This design was run with a modified .lib file in place of the original IHP SG13G2 PDK's. Gate delays, capacitances and power were changed (see the excerpt below), so these are not the results of the original IHP SG13G2. The PDK's .lef, .gds and wire RC files are unchanged.

### config.mk
export PLATFORM = ihp-sg13g2
export DESIGN_NAME = axis_word_packer
export DESIGN_NICKNAME = d
export VERILOG_FILES = /design/src/rtl/axis_word_packer_pkg.sv /design/src/rtl/axis_word_packer_acc.sv /design/src/rtl/axis_word_packer.sv
export SDC_FILE = /design/constraint.sdc
export NUM_CORES = 1
export LEC_CHECK = 0
export ABC_AREA = 1
export BUFFER_PORTS_ARGS = -buffer_cell sg13g2_buf_2
export CAP_MARGIN = 15
export CORE_ASPECT_RATIO = 0.75
export CORE_MARGIN = 22
export CORE_UTILIZATION = 60
export CTS_BUF_LIST = sg13g2_buf_8
export CTS_CLUSTER_DIAMETER = 40
export DETAILED_ROUTE_END_ITERATION = 6
export LIB_FILES = /design/modified/sg13g2_stdcell_typ_1p20V_25C.lib
export PLACE_DENSITY = 0.91
export SLEW_MARGIN = 20
export SYNTH_ARGS = -nofsm -noshare
export SYNTH_HDL_FRONTEND = slang
export SYNTH_SLANG_ARGS = --single-unit
### constraint.sdc
create_clock -name aclk -period 6.5 [get_ports aclk]
set_input_delay 0.325 -clock aclk [delete_from_list [all_inputs] [get_ports aclk]]
set_output_delay 0.325 -clock aclk [all_outputs]
set_load 0.005 [all_outputs]
### src/rtl/axis_word_packer_pkg.sv
// Shared widths, lane-index type and beat-size helpers for the AXI-Stream word packer.
package axis_word_packer_pkg;

   localparam int CFG_WIDTH    = 16;
   localparam int DEF_S_WIDTH  = 32;
   localparam int DEF_M_WIDTH  = 128;

   function automatic int calc_ratio(input int s_width, input int m_width);
      return m_width / s_width;
   endfunction

   function automatic int calc_cntr_width(input int ratio);
      return (ratio > 2) ? $clog2(ratio) : 1;
   endfunction

   localparam int DEF_RATIO      = calc_ratio(DEF_S_WIDTH, DEF_M_WIDTH);
   localparam int DEF_CNTR_WIDTH = calc_cntr_width(DEF_RATIO);

   typedef logic [DEF_CNTR_WIDTH-1:0] lane_idx_t;

   // Index of the final lane of a beat: the requested size clamped to the lanes available.
   function automatic int clamp_beat_last(input int cfg_low, input int ratio);
      return (cfg_low > ratio - 1) ? ratio - 1 : cfg_low;
   endfunction

endpackage

### src/rtl/axis_word_packer_acc.sv
// Lane accumulator for the word packer: collects narrow words into lanes and flags the last lane.
// AXIS_WORD_PACKER_FLUSH_EN adds a clear input and exposes the partial word for flushing.
module axis_word_packer_acc
   import axis_word_packer_pkg::*;
#(
   parameter int S_WIDTH = 32,
   parameter int M_WIDTH = 128
) (
   input  logic                 aclk,
   input  logic                 areset,
   input  logic [CFG_WIDTH-1:0] cfg_data,
   input  logic [S_WIDTH-1:0]   word,
   input  logic                 accept,
`ifdef AXIS_WORD_PACKER_FLUSH_EN
   input  logic                 clear,
   output logic [M_WIDTH-1:0]   partial_word,
   output logic                 partial_valid,
`endif
   output logic [M_WIDTH-1:0]   packed_word,
   output logic                 last_lane
);

   localparam int RATIO      = calc_ratio(S_WIDTH, M_WIDTH);
   localparam int CNTR_WIDTH = calc_cntr_width(RATIO);

   logic [M_WIDTH-1:0]    acc;
   logic [CNTR_WIDTH-1:0] count;
   logic [CNTR_WIDTH-1:0] beat_last;
   logic [CNTR_WIDTH-1:0] cfg_last;
   logic [CNTR_WIDTH-1:0] eff_last;
   logic                  unused_cfg;

   assign cfg_last   = CNTR_WIDTH'(clamp_beat_last(int'(cfg_data[CNTR_WIDTH-1:0]), RATIO));
   assign unused_cfg = ^cfg_data[CFG_WIDTH-1:CNTR_WIDTH];

   // Lane 0 still sees the live configuration; later lanes use the value latched with lane 0.
   assign eff_last  = (count == '0) ? cfg_last : beat_last;
   assign last_lane = (count == eff_last);

   always_comb begin
      packed_word = acc;
      for (int i = 0; i < RATIO; i++) begin
         if (count == CNTR_WIDTH'(i)) begin
            packed_word[i*S_WIDTH +: S_WIDTH] = word;
         end
      end
   end

`ifdef AXIS_WORD_PACKER_FLUSH_EN
   assign partial_word  = acc;
   assign partial_valid = (count != '0);
`endif

   always_ff @(posedge aclk or posedge areset) begin
      if (areset) begin
         acc       <= '0;
         count     <= '0;
         beat_last <= '0;
      end else if (accept) begin
         if (last_lane) begin
            acc   <= '0;
            count <= '0;
         end else begin
            acc   <= packed_word;
            count <= count + CNTR_WIDTH'(1);
         end
         if (count == '0) begin
            beat_last <= cfg_last;
         end
      end
`ifdef AXIS_WORD_PACKER_FLUSH_EN
      else if (clear) begin
         acc   <= '0;
         count <= '0;
      end
`endif
   end

endmodule

### src/rtl/axis_word_packer.sv
// Packs cfg_data+1 narrow AXI-Stream words (word 0 in the LSB lane) into one wide output beat.
// Define AXIS_WORD_PACKER_FLUSH_EN to add the flush input that emits a partial beat.
module axis_word_packer
   import axis_word_packer_pkg::*;
#(
   parameter int S_AXIS_TDATA_WIDTH = 32,
   parameter int M_AXIS_TDATA_WIDTH = 128
) (
   input  logic                          aclk,
   input  logic                          areset,
   input  logic [CFG_WIDTH-1:0]          cfg_data,
   input  logic [S_AXIS_TDATA_WIDTH-1:0] s_axis_tdata,
   input  logic                          s_axis_tvalid,
   output logic                          s_axis_tready,
`ifdef AXIS_WORD_PACKER_FLUSH_EN
   input  logic                          flush,
`endif
   output logic [M_AXIS_TDATA_WIDTH-1:0] m_axis_tdata,
   output logic                          m_axis_tvalid,
   input  logic                          m_axis_tready
);

   logic                          running;
   logic                          last_lane;
   logic                          out_free;
   logic                          accept;
   logic                          load;
   logic                          flush_fire;
   logic [M_AXIS_TDATA_WIDTH-1:0] packed_word;

`ifdef AXIS_WORD_PACKER_FLUSH_EN
   logic [M_AXIS_TDATA_WIDTH-1:0] partial_word;
   logic                          partial_valid;
`endif

   axis_word_packer_acc #(
      .S_WIDTH (S_AXIS_TDATA_WIDTH),
      .M_WIDTH (M_AXIS_TDATA_WIDTH)
   ) u_acc (
      .aclk          (aclk),
      .areset        (areset),
      .cfg_data      (cfg_data),
      .word          (s_axis_tdata),
      .accept        (accept),
`ifdef AXIS_WORD_PACKER_FLUSH_EN
      .clear         (flush_fire),
      .partial_word  (partial_word),
      .partial_valid (partial_valid),
`endif
      .packed_word   (packed_word),
      .last_lane     (last_lane)
   );

   assign out_free = ~m_axis_tvalid | m_axis_tready;

`ifdef AXIS_WORD_PACKER_FLUSH_EN
   assign flush_fire = running & flush & partial_valid & out_free;
`else
   assign flush_fire = 1'b0;
`endif

   // Only the last lane can stall, and only while the output register is full and not draining.
   assign s_axis_tready = running & ~flush_fire & (~last_lane | out_free);
   assign accept        = s_axis_tvalid & s_axis_tready;
   assign load          = accept & last_lane;

   always_ff @(posedge aclk or posedge areset) begin
      if (areset) begin
         running <= 1'b0;
      end else begin
         running <= 1'b1;
      end
   end

   always_ff @(posedge aclk or posedge areset) begin
      if (areset) begin
         m_axis_tdata  <= '0;
         m_axis_tvalid <= 1'b0;
      end else if (load) begin
         m_axis_tdata  <= packed_word;
         m_axis_tvalid <= 1'b1;
      end
`ifdef AXIS_WORD_PACKER_FLUSH_EN
      else if (flush_fire) begin
         m_axis_tdata  <= partial_word;
         m_axis_tvalid <= 1'b1;
      end
`endif
      else if (m_axis_tready) begin
         m_axis_tvalid <= 1'b0;
      end
   end

endmodule

### ihp-sg13g2_excerpts/config.mk
# Excerpt of ihp-sg13g2/config.mk
# The design's config.mk overrides what is set with ?=.
export DONT_USE_CELLS += \
sg13g2_lgcp_1 \
sg13g2_sighold \
sg13g2_slgcp_1 \
sg13g2_dfrbp_2
export MIN_ROUTING_LAYER    ?= Metal2
export MAX_ROUTING_LAYER    ?= Metal5
### ihp-sg13g2_excerpts/tech.lef
# Excerpt of ihp-sg13g2/lef/sg13g2_tech.lef
LAYER Metal1
  TYPE ROUTING ;
  DIRECTION HORIZONTAL ;
  PITCH 0.42 ;
  WIDTH 0.16 ;
END Metal1
LAYER Metal2
  TYPE ROUTING ;
  DIRECTION VERTICAL ;
  PITCH 0.48 ;
  WIDTH 0.20 ;
END Metal2
LAYER Metal3
  TYPE ROUTING ;
  DIRECTION HORIZONTAL ;
  PITCH 0.42 ;
  WIDTH 0.20 ;
END Metal3
LAYER Metal4
  TYPE ROUTING ;
  DIRECTION VERTICAL ;
  PITCH 0.48 ;
  WIDTH 0.20 ;
END Metal4
LAYER Metal5
  TYPE ROUTING ;
  DIRECTION HORIZONTAL ;
  PITCH 0.42 ;
  WIDTH 0.20 ;
END Metal5
# Excerpt of ihp-sg13g2/lef/sg13g2_stdcell.lef
SITE CoreSite
  CLASS CORE ;
  SIZE 0.48 BY 3.78 ;
END CoreSite
### ihp-sg13g2_excerpts/setRC.tcl
# Excerpt of ihp-sg13g2/setRC.tcl
# kohm/um and pF/um, for estimates until the routed wires are extracted.
set_layer_rc -layer Metal2 -resistance 2.53519E-03 -capacitance 1.69121E-04
set_layer_rc -layer Metal3 -resistance 1.54329E-03 -capacitance 1.82832E-04
set_layer_rc -layer Metal4 -resistance 6.31424E-04 -capacitance 1.66454E-04
set_layer_rc -layer Metal5 -resistance 6.84051E-04 -capacitance 8.57431E-05
set_wire_rc -signal -resistance 2.07259E-03 -capacitance 1.73072E-04
set_wire_rc -clock -resistance 2.48603E-03 -capacitance 1.44812E-04
### ihp-sg13g2_excerpts/modified/cells.lib
/* Modified .lib (not the original IHP SG13G2 values) */
/* Excerpt of the modified library that the flow read. Cells: for some kinds of gate, the type with
   the most instances after synthesis of run 1. Some cells of the worst setup path after layout of
   run 1 are included. Delay tables are given for some arcs of that path, cut to the rows and
   columns near its slews and loads. The other tables are samples, cut to their first index points.
   Other cells, attributes and tables are omitted. */
/* /design/modified/sg13g2_stdcell_typ_1p20V_25C.lib (modified) */
library (sg13g2_stdcell_typ_1p20V_25C) {
  delay_model : table_lookup;
  capacitive_load_unit (1,pf);
  leakage_power_unit : "1pW";
  time_unit : "1ns";
  voltage_unit : "1V";
  nom_voltage : 1.2;
  power_lut_template (POWER_7x7ds1) {
    variable_1 : input_transition_time;
    variable_2 : total_output_net_capacitance;
  }
  lu_table_template (TIMING_DELAY_7x7ds1) {
    variable_1 : input_net_transition;
    variable_2 : total_output_net_capacitance;
  }
  power_lut_template (passive_POWER_7x1ds1) {
    variable_1 : input_transition_time;
  }
  cell (sg13g2_buf_1) {
    area : 7.2576;
    pin (X) {
      direction : "output";
      function : "A";
      max_capacitance : 0.3;
      timing () {
        related_pin : "A";
        timing_sense : positive_unate;
        timing_type : combinational;
        cell_fall (TIMING_DELAY_7x7ds1) {
          index_1 ("0.0186, 0.0966, 0.174, 0.3294, 0.6408");
          index_2 ("0.001, 0.0234, 0.039, 0.0648");
          values ( \
            "0.0511174, 0.104654, 0.138491, 0.194163", \
            "0.0829169, 0.137872, 0.171772, 0.227489", \
            "0.102258, 0.15856, 0.192566, 0.248432", \
            "0.128743, 0.188751, 0.222665, 0.278593", \
            "0.16361, 0.230154, 0.264102, 0.319896" \
          );
        }
      }
    }
    pin (A) {
      direction : "input";
      capacitance : 0.00194652;
    }
  }
  cell (sg13g2_buf_4) {
    area : 14.5152;
    cell_leakage_power : 357.595;
    pin (X) {
      direction : "output";
      function : "A";
      max_capacitance : 1.2;
    }
    pin (A) {
      direction : "input";
      capacitance : 0.00318385;
    }
  }
  cell (sg13g2_dfrbpq_1) {
    area : 48.9888;
    cell_leakage_power : 423.728;
    pin (Q) {
      direction : "output";
      function : "IQ";
      max_capacitance : 0.3;
      timing () {
        related_pin : "CLK";
        timing_sense : non_unate;
        timing_type : rising_edge;
        cell_fall (TIMING_DELAY_7x7ds1) {
          index_1 ("0.0186, 0.0966");
          index_2 ("0.0234, 0.039, 0.0648");
          values ( \
            "0.236303, 0.275416, 0.339971", \
            "0.278944, 0.318211, 0.382732" \
          );
        }
      }
    }
    pin (CLK) {
      direction : "input";
      capacitance : 0.00199417;
      internal_power () {
        rise_power (passive_POWER_7x1ds1) {
          index_1 ("0.0186, 0.0966");
          values ( \
            "0.0106049, 0.0102341" \
          );
        }
      }
    }
    pin (D) {
      direction : "input";
      capacitance : 0.00102213;
    }
    pin (RESET_B) {
      direction : "input";
      capacitance : 0.0036624;
    }
    ff (IQ,IQN) {
      clear : "RESET_B'";
      clocked_on : "CLK";
      next_state : "D";
    }
  }
  cell (sg13g2_inv_1) {
    area : 5.4432;
    cell_leakage_power : 85.6844;
    pin (Y) {
      direction : "output";
      function : "!(A)";
      max_capacitance : 0.3;
    }
    pin (A) {
      direction : "input";
      capacitance : 0.00272408;
    }
  }
  cell (sg13g2_inv_2) {
    area : 7.2576;
    pin (Y) {
      direction : "output";
      function : "!(A)";
      max_capacitance : 0.6;
      timing () {
        related_pin : "A";
        timing_sense : negative_unate;
        timing_type : combinational;
        cell_rise (TIMING_DELAY_7x7ds1) {
          index_1 ("0.0186, 0.0966");
          index_2 ("0.001, 0.0468, 0.078");
          values ( \
            "0.0146631, 0.0691277, 0.10459", \
            "0.0276041, 0.103907, 0.140792" \
          );
        }
      }
    }
    pin (A) {
      direction : "input";
      capacitance : 0.00539114;
    }
  }
  cell (sg13g2_nand2_1) {
    area : 7.2576;
    cell_leakage_power : 114.556;
    pin (Y) {
      direction : "output";
      function : "!(A*B)";
      max_capacitance : 0.3;
      internal_power () {
        related_pin : "B";
        rise_power (POWER_7x7ds1) {
          index_1 ("0.0186, 0.0966");
          index_2 ("0.001, 0.0234");
          values ( \
            "0.00180306, 0.00193944", \
            "0.00166205, 0.00181361" \
          );
        }
      }
    }
    pin (A) {
      direction : "input";
      capacitance : 0.00279935;
    }
    pin (B) {
      direction : "input";
      capacitance : 0.00288878;
    }
  }
  cell (sg13g2_nand4_1) {
    area : 10.8864;
    pin (Y) {
      direction : "output";
      function : "!(A*B*C*D)";
      max_capacitance : 0.3;
      timing () {
        related_pin : "A";
        timing_sense : negative_unate;
        timing_type : combinational;
        cell_fall (TIMING_DELAY_7x7ds1) {
          index_1 ("0.0966, 0.174");
          index_2 ("0.0234, 0.039, 0.0648");
          values ( \
            "0.339571, 0.494506, 0.74998", \
            "0.381459, 0.537369, 0.792944" \
          );
        }
      }
    }
    pin (A) {
      direction : "input";
      capacitance : 0.0027849;
    }
    pin (B) {
      direction : "input";
      capacitance : 0.00292003;
    }
    pin (C) {
      direction : "input";
      capacitance : 0.0029382;
    }
    pin (D) {
      direction : "input";
      capacitance : 0.00290936;
    }
  }
  cell (sg13g2_nor2_1) {
    area : 7.2576;
    cell_leakage_power : 77.1189;
    pin (Y) {
      direction : "output";
      function : "!(A+B)";
      max_capacitance : 0.3;
    }
    pin (A) {
      direction : "input";
      capacitance : 0.00234132;
    }
    pin (B) {
      direction : "input";
      capacitance : 0.00224768;
    }
  }
  cell (sg13g2_nor2_2) {
    area : 10.8864;
    pin (Y) {
      direction : "output";
      function : "!(A+B)";
      max_capacitance : 0.3;
      timing () {
        related_pin : "B";
        timing_sense : negative_unate;
        timing_type : combinational;
        cell_fall (TIMING_DELAY_7x7ds1) {
          index_1 ("0.0966, 0.174");
          index_2 ("0.001, 0.0234, 0.039");
          values ( \
            "0.0525413, 0.118388, 0.148838", \
            "0.0660712, 0.153495, 0.192445" \
          );
        }
      }
    }
    pin (A) {
      direction : "input";
      capacitance : 0.00446856;
    }
    pin (B) {
      direction : "input";
      capacitance : 0.00431533;
    }
  }
  cell (sg13g2_o21ai_1) {
    area : 9.072;
    cell_leakage_power : 129.173;
    pin (Y) {
      direction : "output";
      function : "!((A1+A2)*B1)";
      max_capacitance : 0.3;
      timing () {
        related_pin : "A2";
        timing_sense : negative_unate;
        timing_type : combinational;
        cell_rise (TIMING_DELAY_7x7ds1) {
          index_1 ("0.0186, 0.0966, 0.174");
          index_2 ("0.001, 0.0234");
          values ( \
            "0.0532203, 0.196891", \
            "0.0799866, 0.229313", \
            "0.0987732, 0.260983" \
          );
        }
      }
      internal_power () {
        related_pin : "B1";
        rise_power (POWER_7x7ds1) {
          index_1 ("0.0186, 0.0966, 0.174");
          index_2 ("0.001, 0.0234, 0.039");
          values ( \
            "0.00122556, 0.00159721, 0.00159169", \
            "0.00111457, 0.0014264, 0.00145461", \
            "0.00122187, 0.00132172, 0.0014204" \
          );
        }
      }
    }
    pin (A1) {
      direction : "input";
      capacitance : 0.00310183;
    }
    pin (A2) {
      direction : "input";
      capacitance : 0.00307335;
    }
    pin (B1) {
      direction : "input";
      capacitance : 0.00295286;
    }
  }
  cell (sg13g2_tiehi) {
    area : 7.2576;
    cell_leakage_power : 78.3892;
    pin (L_HI) {
      direction : "output";
      function : "1";
    }
  }
}
The following results are with the modified .lib, not the original.
### Word level (Yosys, flattened, before mapping)

Index checks and enable logic that the tools add are counted.

* $add $sub $neg: 1
* multipliers: 0
* div/mod/pow operators: 0
* order comparisons: 0
* equal/unequal tests: 4
* shift operators: 0
* muxes and demuxes: 9
* bitwise logic cells: 7
* reductions and logical operators: 2

Operators by type and width (number)
* $mux W128: 1
* $mux W32: 4
* $eq A2 B2 Y1 const B: 2
* $mux W2: 2
* $and A1 B1 Y1: 3
* $add A2 B1 Y2 const B: 1
* $eq A2 B1 Y1 const B: 1
* $eq A2 B2 Y1: 1
* $logic_not A2 Y1: 1
* $mux W1: 2
* $not A1 Y1: 2
* $or A1 B1 Y1: 2
* $reduce_bool A2 Y1: 1

* bits in registers: 262
* bits in latches: 0
* bits in writable memories: 0
* bits in read-only memories: 0
* input bits: 52
* output and inout port bits: 130
* logic and storage cells: 29
* memories: 0

### Depth between registers and ports, before layout

Gate-level depths: netlist of run 1.

* word-level depth: 9
* mapped depth: 13
* gate-level depth less buffers: 10

### Cells and area by module

A second synthesis of run 1 with hierarchy kept.

* cell total of the unflattened synthesis: 1670
* area total of the unflattened synthesis: 25122.2 µm²

By module, submodules not included
* axis_word_packer_acc: instances 1, cells each 1117, area an instance 14763.8 µm², sequential area each 6466.5 µm²
* axis_word_packer: instances 1, cells each 553, area an instance 10358.4 µm², sequential area each 6368.5 µm²

### Least setup slack after synthesis of run 1

Ideal clock, no wire load.

* path kind: reg2reg
* start: register u_acc.count[0]
* end: register m_axis_tdata[107]
* setup time: 0.140 ns
* arrival: 1.095 ns
* data required time: 6.360 ns
* setup slack: 5.265 ns
* cell stages (with the launch flop): 12
* buffers on the path: 4
* period minus slack after synthesis: 1.235 ns
* cell sequence: dfrbpq_1 -> buf_4 -> inv_2 -> nand2_2 -> o21ai_1 -> nor2_2 -> nor2_2 -> nand4_1 -> buf_4 -> buf_4 -> buf_4 -> o21ai_1

* cells in the longest elaborated chain, start to end: 8
* elaborated cells between the ends (all ways): 10
* classes of those cells: eq/ne (2); mux (2); bitwise (5); reduce/logical (1)

RTL lines
* start: declaration: RTL line axis_word_packer_acc.sv:27 `logic [CNTR_WIDTH-1:0] count;`
* start signal: assignment: RTL line axis_word_packer_acc.sv:65 `count <= count + CNTR_WIDTH'(1);`
* $logic_not A2 Y1: RTL line axis_word_packer_acc.sv:37 `assign eff_last = (count == '0) ? cfg_last : beat_last;`
* $mux W2
* $eq A2 B2 Y1: RTL line axis_word_packer_acc.sv:38 `assign last_lane = (count == eff_last);`
* $not A1 Y1: RTL line axis_word_packer.sv:63 `assign s_axis_tready = running & ~flush_fire & (~last_lane | out_free);`
* $or A1 B1 Y1: RTL line axis_word_packer.sv:63
* $and A1 B1 Y1: RTL line axis_word_packer.sv:63
* $and A1 B1 Y1: RTL line axis_word_packer.sv:64 `assign accept = s_axis_tvalid & s_axis_tready;`
* $and A1 B1 Y1: RTL line axis_word_packer.sv:65 `assign load = accept & last_lane;`
* end signal: assignment: RTL line axis_word_packer.sv:80 `m_axis_tdata <= packed_word;`
* end: declaration: RTL line axis_word_packer.sv:18 `output logic [M_AXIS_TDATA_WIDTH-1:0] m_axis_tdata,`

Several ways; a longest one is shown, not always the timed one.
A chain may end at the register's enable or synchronous reset.

### Worst setup path in the final report of run 1

* start: register u_acc.count[0]
* end: register m_axis_tdata[94]

The elaborated chain is that of the path after synthesis.

### The excerpt's cells in the synthesized netlist of run 1

Cells by type
* o21ai_1: number 396, total area 3592.5 µm²
* dfrbpq_1: number 262, total area 12835.1 µm²
* nand2_1: number 262, total area 1901.5 µm²
* inv_1: number 169, total area 919.9 µm²
* buf_4: number 37, total area 537.1 µm²
* buf_1: number 28, total area 203.2 µm²
* inv_2: number 3, total area 21.8 µm²
* nor2_1: number 3, total area 21.8 µm²
* nor2_2: number 2, total area 21.8 µm²
* nand4_1: number 1, total area 10.9 µm²
* tiehi: number 1, total area 7.3 µm²
* types not in the excerpt (6): number 155, total area 1613.0 µm²
* total: number 1319, total area 21685.7 µm²

### Worst setup path after layout of run 1, arc by arc

Extracted parasitics: loads include the wires, and delays are computed at the effective capacitance, not at the whole load.

* path kind: reg2reg
* launch clock arrival: 0.2590 ns

Arcs
* dfrbpq_1: arc CLK to Q, edges rise to fall, input wire delay 0.0000 ns, input slew 0.0275 ns, load capacitance 0.0254 pF, cell delay 0.2460 ns, arrival at the output 0.5050 ns
* inv_2: arc A to Y, edges fall to rise, input wire delay 0.0004 ns, input slew 0.0946 ns, load capacitance 0.0234 pF, cell delay 0.0642 ns, arrival at the output 0.5696 ns
* nand2_2: arc A to Y, edges rise to fall, input wire delay 0.0002 ns, input slew 0.0544 ns, load capacitance 0.0134 pF, cell delay 0.0847 ns, arrival at the output 0.6545 ns
* o21ai_1: arc A2 to Y, edges fall to rise, input wire delay 0.0000 ns, input slew 0.0698 ns, load capacitance 0.0098 pF, cell delay 0.1289 ns, arrival at the output 0.7834 ns
* nor2_2: arc B to Y, edges rise to fall, input wire delay 0.0001 ns, input slew 0.1201 ns, load capacitance 0.0053 pF, cell delay 0.0706 ns, arrival at the output 0.8541 ns
* nor2_2: arc A to Y, edges fall to rise, input wire delay 0.0000 ns, input slew 0.0526 ns, load capacitance 0.0141 pF, cell delay 0.1230 ns, arrival at the output 0.9772 ns
* nand4_1: arc A to Y, edges rise to fall, input wire delay 0.0001 ns, input slew 0.1074 ns, load capacitance 0.0293 pF, cell delay 0.4037 ns, arrival at the output 1.3810 ns
* buf_1: arc A to X, edges fall to fall, input wire delay 0.0002 ns, input slew 0.4312 ns, load capacitance 0.0290 pF, cell delay 0.2142 ns, arrival at the output 1.5955 ns
* buf_1: arc A to X, edges fall to fall, input wire delay 0.0003 ns, input slew 0.0972 ns, load capacitance 0.0333 pF, cell delay 0.1594 ns, arrival at the output 1.7552 ns
* buf_1: arc A to X, edges fall to fall, input wire delay 0.0004 ns, input slew 0.1056 ns, load capacitance 0.0377 pF, cell delay 0.1709 ns, arrival at the output 1.9264 ns
* buf_1: arc A to X, edges fall to fall, input wire delay 0.0001 ns, input slew 0.1186 ns, load capacitance 0.0211 pF, cell delay 0.1380 ns, arrival at the output 2.0646 ns
* buf_1: arc A to X, edges fall to fall, input wire delay 0.0001 ns, input slew 0.0725 ns, load capacitance 0.0219 pF, cell delay 0.1237 ns, arrival at the output 2.1884 ns
* buf_1: arc A to X, edges fall to fall, input wire delay 0.0005 ns, input slew 0.0742 ns, load capacitance 0.0288 pF, cell delay 0.1398 ns, arrival at the output 2.3286 ns
* buf_1: arc A to X, edges fall to fall, input wire delay 0.0003 ns, input slew 0.0922 ns, load capacitance 0.0203 pF, cell delay 0.1283 ns, arrival at the output 2.4573 ns
* o21ai_1: arc A1 to Y, edges fall to rise, input wire delay 0.0002 ns, input slew 0.0696 ns, load capacitance 0.0031 pF, cell delay 0.0916 ns, arrival at the output 2.5491 ns

* arrival: 2.5491 ns
* data required time: 6.6080 ns
* setup slack: 4.0589 ns

The following results are with the modified .lib, not the original.
==> results, run 1 <==
- The pin count of the biggest net entering global routing is 9.
- The type of the worst setup path is reg -> reg.
- Summing all multi-input logic gate instances after layout gives 0.00675 sq mm.
- The critical path endpoint category is a flop.
- The global routing usage summed across all routing layers is 0.101.
- The hold violation count in the final report came to 0.
- The first global-routing pass estimated 66500 um of wire.
- Static timing analysis puts the maximum clock frequency at 410 MHz.
- Detailed routing placed a total of 1550 um of wire on Metal4.
- The transition at the pin with the smallest max-transition slack is 0.431 ns.
- In this run the remaining antenna-violating nets after routing total 0.
- The worst endpoint required time is 6.61 ns.
- The maximum fanout encountered on the critical timing path is 8.
- The final core utilization is 0.691.
- The cell type with the highest occurrence count on the critical path is sg13g2_buf_1.
- The synthesis warning total is 1.
- The total clock buffers created by CTS is 48.
- STA puts the critical path data arrival time at 2.55 ns.
- The post-detailed-routing wire length is 42900 um.
- The distinct cell type count after synthesis is 17.
- The die is 264 um wide.
- Across the routed clock network, the largest skew measured is 0.0106 ns.
- The synthesized netlist occupies a cell area of 0.0217 sq mm.
- Routability-driven placement finished with a final weighted congestion of 0.549.
- The time the worst path needs with I/O delays and setup is 2.44 ns.
- The HPWL reported at the end of detailed placement is 33200 um.
- The number of instances resized during post-cts repair is 0.
- The number of well taps is 0.
- The depth of the most critical reg-to-reg path is 14.
- Summing all flip-flop and latch instances after layout gives 0.0128 sq mm.
- After the first detailed-routing iteration, the DRC count stood at 597.
- Clock-pin slew was measured on the worst setup and hold paths at 0.03 ns.
- The count of filler cells inserted in the layout is 1616.
- In this run, post-CTS hold repair placed 0 buffers.
- Final hold analysis gives a worst-case slack of 0.309 ns.
- The residual DRC count is 0.
- The CTS H-tree depth is 3.
- The power density over cell area is 216 mW/mm^2.
- The post-route clock period utilization is 0.376.
- The cell count after synthesis came out at 1319.
- The fraction of layout cells with a size suffix above 1 is 0.144.
- The master cell of the clock root buffer is sg13g2_buf_8.
- The average size of a mapped cell is 16.4 sq um.
- The run finished with clean final reports.
- The floorplan step defined a core boundary enclosing 0.0357 sq mm.
- The signed area change from the synthesized netlist to the final layout is 13.7%.
- The via count of the first global-routing pass is 9921.
- The kind of path behind the tightest hold check is in -> async.
- The overall die height is 209 um.
- The maximum vdd drop is 3.91 mV.
- The critical path's largest stage delay is 0.40 ns.
- Before antenna repair, the detailed router went through 4 iterations.
- The clock reaches the later pin of the worst-skew pair after 0.26 ns.
- The number of post-CTS setup repair buffers is 0.
- In the final routing, the length of wire on Metal2 measures 23100 um.
- The number of buffer cells added on primary ports is 167.
- Summed over all nets, wire length on Metal3 after detailed routing comes to 18300 um.
- Setup repair after global routing left no endpoint under its margin.
- The static leakage is 1040 nW.
- The starting density of the core is 0.608.
- The critical path goes through inv_2, nand2_2, o21ai_1, nor2_2, nor2_2, nand4_1, buf_1, buf_1, buf_1, buf_1, buf_1, buf_1, buf_1, o21ai_1.
- STA classifies the critical path startpoint as a flop.
- The residual overflow from global routing is 0.
- 0 antenna diodes ended up in the layout.
- The synthesized netlist net count is 1371.
- Setup violations remaining at the end of the flow were counted as 0.
- The die footprint is 0.0550 sq mm.
- The tool flagged a number of max-cap violations equal to 0.
- Summing internal, switching and leakage power gives 5.32 mW.
- The number of pins exceeding their max-slew limit in the final report is 0.
- The post-synthesis register bit count is 262.
- The share of the Yosys chip area taken by registers is 0.592.
- The number of clock sinks is 262.
- The maximum buffer depth of the clock tree is 3.
- In the final design database the tool counted 1672 nets.
- The initial antenna violation count came to 0.
- TritonCTS built the clock tree.
- The total via count after detailed routing is 9945.
- The number of max-fanout violations in the final report came to 0.
- Headroom to the max-slew limit came out at 0.828.
- The cell type of the slowest stage on the worst timing path is sg13g2_nand4_1.
- The final sum of negative setup slack is 0 ns.
- The mean routed wirelength per cell is 26.1 um.
- The initialized floorplan defines 43 standard-cell rows.
- Using the TritonRoute via totals, the vias-per-cell ratio works out to 6.06.
- The count of pins on the block boundary is 182.
==> synth_stat cells (all sizes together) <==
master | count | area, sq um
nand2b | 128 | 1160
nand2 | 264 | 1920
nand3 | 1 | 9.07
nand4 | 1 | 10.9
nor3 | 1 | 9.07
dfrbpq | 262 | 12800
buf | 88 | 1150
nor2 | 5 | 43.5
tiehi | 1 | 7.26
o21ai | 396 | 3590
inv | 172 | 942
==> per-layer routing <==
| metal | share of wire | global-route usage | vias up |
|---|---|---|---|
| Metal5 | 0 | 0 | - |
| Metal1 | - | - | 5035 |
| Metal4 | 0.036 | 0.00235 | 0 |
| Metal3 | 0.43 | 0.153 | 286 |
| Metal2 | 0.54 | 0.264 | 4624 |
==> worst max-delay path, delay by kind of cell, from the launching register on <==
kind                   cells  cell delay [ns]
AOI/OAI and AO/OA          2             0.22
buffers and inverters      8             1.13
DFF                        1             0.25
and+or+nand+nor            4             0.67
==> cells by family after synthesis <==
| group | synth area share |
|---|---|
| AOI/OAI and AO/OA | 0.166 |
| DFF | 0.592 |
| and+or+nand+nor | 0.146 |
| buffers and inverters | 0.0966 |
| other | 0.000335 |
==> flip-flops by register name, summed over array words and instances (netlist names) <==
signal	cells
m_axis_tdata	128
m_axis_tvalid	1
running	1
u_acc.acc	128
u_acc.beat_last	2
u_acc.count	2
==> path summary, 6_finish.rpt <==
path,from,slack (ns),to
max,u_acc.count[0],4.06,m_axis_tdata[94]
min,areset,0.31,u_acc.acc[64]
max reg2reg,u_acc.count[0],4.06,m_axis_tdata[94]
min reg2reg,u_acc.acc[50],0.31,u_acc.acc[50]
max in group asynchronous,areset,4.82,u_acc.acc[105]
min in group aclk,u_acc.acc[50],0.31,u_acc.acc[50]
==> metrics by stage <==
step           worst slack, ns  cell area, sq um  instances
3_3_place_gp              4.17             23300       1570
3_5_place_dp              4.09             23300       1570
2_1_floorplan             3.25             21700       1319
4_1_cts                   4.08             24700       1642
6_report                  4.06             24700       1642
5_1_grt                   3.82             24700       1642
==> layout make-up <==
cell class / instances / share of cell area
flip-flops and latches: 262 / 0.521
multi-input cells: 796 / 0.274
repair buffers: 339 / 0.112
clock buffers: 52 / 0.0497
inverters: 172 / 0.0382
clock inverters: 20 / 0.00530
tie cells: 1 / 0.000294
==> power breakdown <==
part	internal, mW	switching (mW)
sequential	2.99	0.195
combinational	0.528	0.905
clock	0.333	0.370
==> cells in the final DEF, fill, tap and decap left out, drive strengths merged <==
cell,instances
dfrbpq,262
nor3,1
tiehi,1
nand4,1
nor2,5
nand2,264
o21ai,396
nand2b,128
inv,192
buf,391
nand3,1
Note: power is estimated with default switching activity, not from simulation.
==> run 2, diff against run 1 <==
--- a/config.mk
+++ b/config.mk
@@ -5,17 +5,17 @@
 export SDC_FILE = /design/constraint.sdc
 export NUM_CORES = 1
 export LEC_CHECK = 0
-export ABC_AREA = 1
+export ABC_AREA = 0
 export BUFFER_PORTS_ARGS = -buffer_cell sg13g2_buf_2
 export CAP_MARGIN = 15
 export CORE_ASPECT_RATIO = 0.75
 export CORE_MARGIN = 22
-export CORE_UTILIZATION = 60
+export CORE_UTILIZATION = 58
 export CTS_BUF_LIST = sg13g2_buf_8
 export CTS_CLUSTER_DIAMETER = 40
 export DETAILED_ROUTE_END_ITERATION = 6
 export LIB_FILES = /design/modified/sg13g2_stdcell_typ_1p20V_25C.lib
-export PLACE_DENSITY = 0.91
+export PLACE_DENSITY = 0.88
 export SLEW_MARGIN = 20
 export SYNTH_ARGS = -nofsm -noshare
 export SYNTH_HDL_FRONTEND = slang
==> constraint.sdc (replaced) <==
create_clock -name aclk -period 2.4 [get_ports aclk]
set_input_delay 0.12 -clock aclk [delete_from_list [all_inputs] [get_ports aclk]]
set_output_delay 0.12 -clock aclk [all_outputs]
set_load 0.005 [all_outputs]
The following results are with the modified .lib, not the original.
==> run 2 against run 1 <==
  * Sequential share of layout area is essentially flat
  * Critical path type unchanged
  * Global-route usage grew 0.10 points
  * Sequential cell count is the same
==> results, run 2 <==
- The power spent charging and discharging nets is 3.62 mW (+150%).
- The overall die height is 211 um (+1.2%).
- The post-route clock period utilization is 0.860 (+0.484).
- The final number of setup-violating endpoints is 0 (unchanged).
- In the layout the commonest cells are 262 x sg13g2_dfrbpq_1, 234 x sg13g2_o21ai_1, 229 x sg13g2_nand2_1, 177 x sg13g2_buf_2, 173 x sg13g2_buf_1.
- The post-detailed-routing wire length is 44400 um (+3.6%).
- The initial antenna violation count is 0 (unchanged).
- The first-pass GRT wire length is 69400 um (+4.3%).
- The die outline width was 267 um (+1.3%).
- The switching share of total power is 0.261 (-0.0150).
- The number of detailed-route iterations in the first pass is 5 (+1).
- The critical path's largest stage delay is 0.50 ns (+0.10 ns).
- The number of clock sinks was 262 (unchanged).
- The average size of a mapped cell is 16.4 sq um (-0.27%).
- The final cell count without fillers is 1610 (-1.9%).
- The flow ran to the end, and the final reports show no timing, DRC or antenna violations.
- The global routing usage summed across all routing layers is 0.102 (+0.00102).
- The number of pins exceeding their max-slew limit in the final report is 0 (unchanged).
- The share of synthesized area occupied by flip-flops and latches is 0.593 (+0.00159).
- The count of pins on the block boundary came to 182 (unchanged).
- The starting density of the core is 0.584 (-0.0244).
- The combinational share of power is 0.231 (-0.038).
- The data arrival at the endpoint of the critical path is 2.18 ns (-0.37 ns).
- The final antenna diode count is 0 (unchanged).
- The worst endpoint required time is 2.52 ns (-4.09 ns).
- In the synthesized netlist, the cells that appear most often are 262 x sg13g2_dfrbpq_1, 234 x sg13g2_o21ai_1, 229 x sg13g2_nand2_1.
- The post-synthesis register bit count is 262 (unchanged).
- The via count of the first global-routing pass is 9896 (-0.25%).
- The commonest non-fill, non-tap cell in the layout is sg13g2_dfrbpq_1.
- The worst setup path is captured at a flop.
- The maximum fanout encountered on the critical timing path is 8 (unchanged).
- The power density over cell area was 563 mW/mm^2 (+160%).
- Summed over all instances, the cell type with the most area after synthesis is sg13g2_dfrbpq_1.
- The synthesized instance count was 1319 (unchanged).
- The area of the core region is 0.0370 sq mm (+3.9%).
- The part of the total power dissipated in sequential elements is 0.632 (+0.034).
- The fraction of layout cells with a size suffix above 1 was 0.150 (+0.00658).
- The number of max-fanout violations in the final report is 0 (unchanged).
- The achievable clock frequency is 485 MHz (+18%).
- The standard-cell row count is 44 (+2.3%).
- The master cell of the clock root buffer is sg13g2_buf_8.
- The largest clock skew in the final design is 0.00676 ns (-0.00386 ns).
- The maximum buffer depth of the clock tree came to 3 (unchanged).
- The proportion of netlist area held by the largest area contributor is 0.593 (+0.00159).
- The clock network fraction of design power is 0.136 (+0.004).
- The dominant synthesized flop cell is sg13g2_dfrbpq_1.
- The CTS H-tree depth was 3 (unchanged).
- The number of nets with antenna violations after detailed routing was 0 (unchanged).
- Setup repair after global routing left no endpoint under its margin.
- The total clock buffers created by CTS is 49 (+2.1%).
- The number of post-CTS setup repair buffers is 0 (unchanged).
- The maximum vdd drop is 8.37 mV (+110%).
- The length of routed Metal3 wiring is 19900 um (+9.0%).
- By instance count, the leading cell after synthesis is sg13g2_dfrbpq_1.
- The clock transition at the register clock pins on the worst setup and hold paths after CTS is 0.03 ns (about the same).
- The critical path goes through nor4_2, a221oi_1, nand3b_1, buf_2, buf_1, buf_2, buf_1, nand2_1, o21ai_1.
- The total routed wire length on the Metal2 layer is 23000 um (-0.49%).
- The die footprint is 0.0564 sq mm (+2.6%).
- The netlist area before placement is 0.0216 sq mm (-0.27%).
- The max-cap violation count is 0 (unchanged).
- The number of well taps came to 0 (unchanged).
- The number of buffers inserted by hold repair at cts came to 0 (unchanged).
- The residual DRC count is 0 (unchanged).
- The placed cell count was 1540 (-1.9%).
- The transition at the pin with the smallest max-transition slack is 0.523 ns (+0.0913 ns).
- The net count of the finished layout came to 1643 (-1.7%).
- The mean routed wirelength per cell was 27.6 um (+5.7%).
- The final weighted congestion in routability-driven placement came to 0.552 (+0.58%).
- The insertion delay to the later sink of the worst-skew pair is 0.26 ns (about the same).
- The total via count after detailed routing is 9826 (-1.2%).
- The kind of start point of the critical path is a flop.
- TritonCTS built the clock tree.
- The uppermost layer routed is Metal5.
- The time the worst path needs with I/O delays and setup is 2.06 ns (-0.377 ns).
- The largest registers in the layout are m_axis_tdata x128, u_acc.acc x128.
- The static leakage is 1140 nW (+9.1%).
- The synthesis warning total is 1 (unchanged).
- The critical path is of the reg -> reg type.
- The HPWL reported at the end of detailed placement is 33900 um (+2.2%).
- The final-layout worst hold slack is 0.0943 ns (-0.215 ns).
- The distinct cell type count after synthesis is 25 (+8).
- The minimum setup slack among reg-to-reg paths was 0.34 ns (-3.72 ns).
- The Metal4 wire length is 1530 um (-1.5%).
- The final sum of negative setup slack is 0 ns (unchanged).
- From synthesis to final layout, the design area changed by 14.0%.
- The relative slew slack was 0.792 (-0.0364).
- The min-delay analysis places its worst path in the category in -> reg.
- The pin count of the biggest net entering global routing is 9 (unchanged).
- The internal power came to 10.2 mW (+170%).
- The number of instances resized during post-cts repair was 0 (unchanged).
- The residual overflow from global routing is 0 (unchanged).
- The hold violation count in the final report is 0 (unchanged).
- The detail-routed via count per cell came to 6.10 (+0.77%).
- The synthesized netlist net count was 1371 (unchanged).
- The largest individual stage delay along the critical path comes from the cell sg13g2_nand3b_1.
- The number of DRC markers in iteration 0 is 571 (-4.4%).
- By area the synthesized netlist is led by sg13g2_dfrbpq_1 59%, sg13g2_o21ai_1 9.8%, sg13g2_nand2_1 7.7%.
- The number of buffer cells added on primary ports is 167 (unchanged).
[run 2: cell types whose count changed in the layout (fill, tap and decap cells not counted), sizes merged, moves of 33 or more]
cell | before | now
o21ai | 396 | 234
a21oi | 0 | 131
nand2b | 128 | 2
nor2 | 5 | 105
and2 | 0 | 71
inv | 192 | 121
nand2 | 264 | 230
a21o | 0 | 33
[run 2: final cells by class]
cell class,instances,area (sq um)
flip-flops and latches,262,12800
repair buffers,350,2860
fillers,1743,12400
clock inverters,19,134
clock buffers,51,1200
tie cells,1,7.26
multi-input cells,825,7050
inverters,102,557
[run 2: logic make-up (layout without fill, tap and decap cells)]
| kind of cell | Yosys count | after routing | synth area share |
|---|---|---|---|
| other | 1 | 1 | 0.000336 |
| buffers and inverters | 231 | 522 | 0.0804 |
| xor gates and xnor gates | 1 | 1 | 0.000671 |
| AOI/OAI and AO/OA | 405 | 405 | 0.177 |
| and+or+nand+nor | 419 | 419 | 0.149 |
| DFF | 262 | 262 | 0.593 |
[run 2: worst paths after layout]
| kind | depth (start not counted) | end | startpoint |
|---|---|---|---|
| worst max-delay path | 9 | m_axis_tdata[70] | u_acc.count[1] |
| worst min-delay path | 3 | u_acc.acc[11] | s_axis_tdata[11] |
| worst max register to register | 9 | m_axis_tdata[70] | u_acc.count[1] |
| worst min register to register | 2 | u_acc.acc[13] | u_acc.acc[13] |
| max in group asynchronous | 6 | u_acc.acc[61] | areset |
| min in group asynchronous | 3 | m_axis_tdata[94] | areset |
[run 2: power by group through the flow]
stage	clock, mW	sequential (mW)	combinational [mW]
global placement	0	8.76	3.00
detailed placement	0	8.82	3.17
finish	1.89	8.77	3.21
CTS	1.90	8.78	3.22
global route	2.07	8.90	3.67
floorplan	0	8.69	1.89
[run 2: per-stage QoR]
step / utilization / setup slack (ns) / area [sq um] / power (mW)
floorplan: - / 0.672 / 21600 / 10.6
global placement: 0.629 / 0.540 / 23300 / 11.8
detailed placement: 0.629 / 0.398 / 23300 / 12.0
CTS: 0.665 / 0.343 / 24600 / 13.9
global route: 0.665 / 0.187 / 24600 / 14.6
finish: 0.665 / 0.336 / 24600 / 13.9
[run 2: per-layer routing]
layer / up-vias / global-route usage
Metal5: - / 0
Metal4: 7 / 0.000851
Metal3: 296 / 0.165
Metal2: 4490 / 0.254
Metal1: 5033 / -
[run 2: critical path: cells and delay by family (launching register included)]
family / cells / cell delay (ns)
buf+inv: 4 / 0.61
simple gates: 3 / 0.84
flops: 1 / 0.25
compound gates: 2 / 0.22
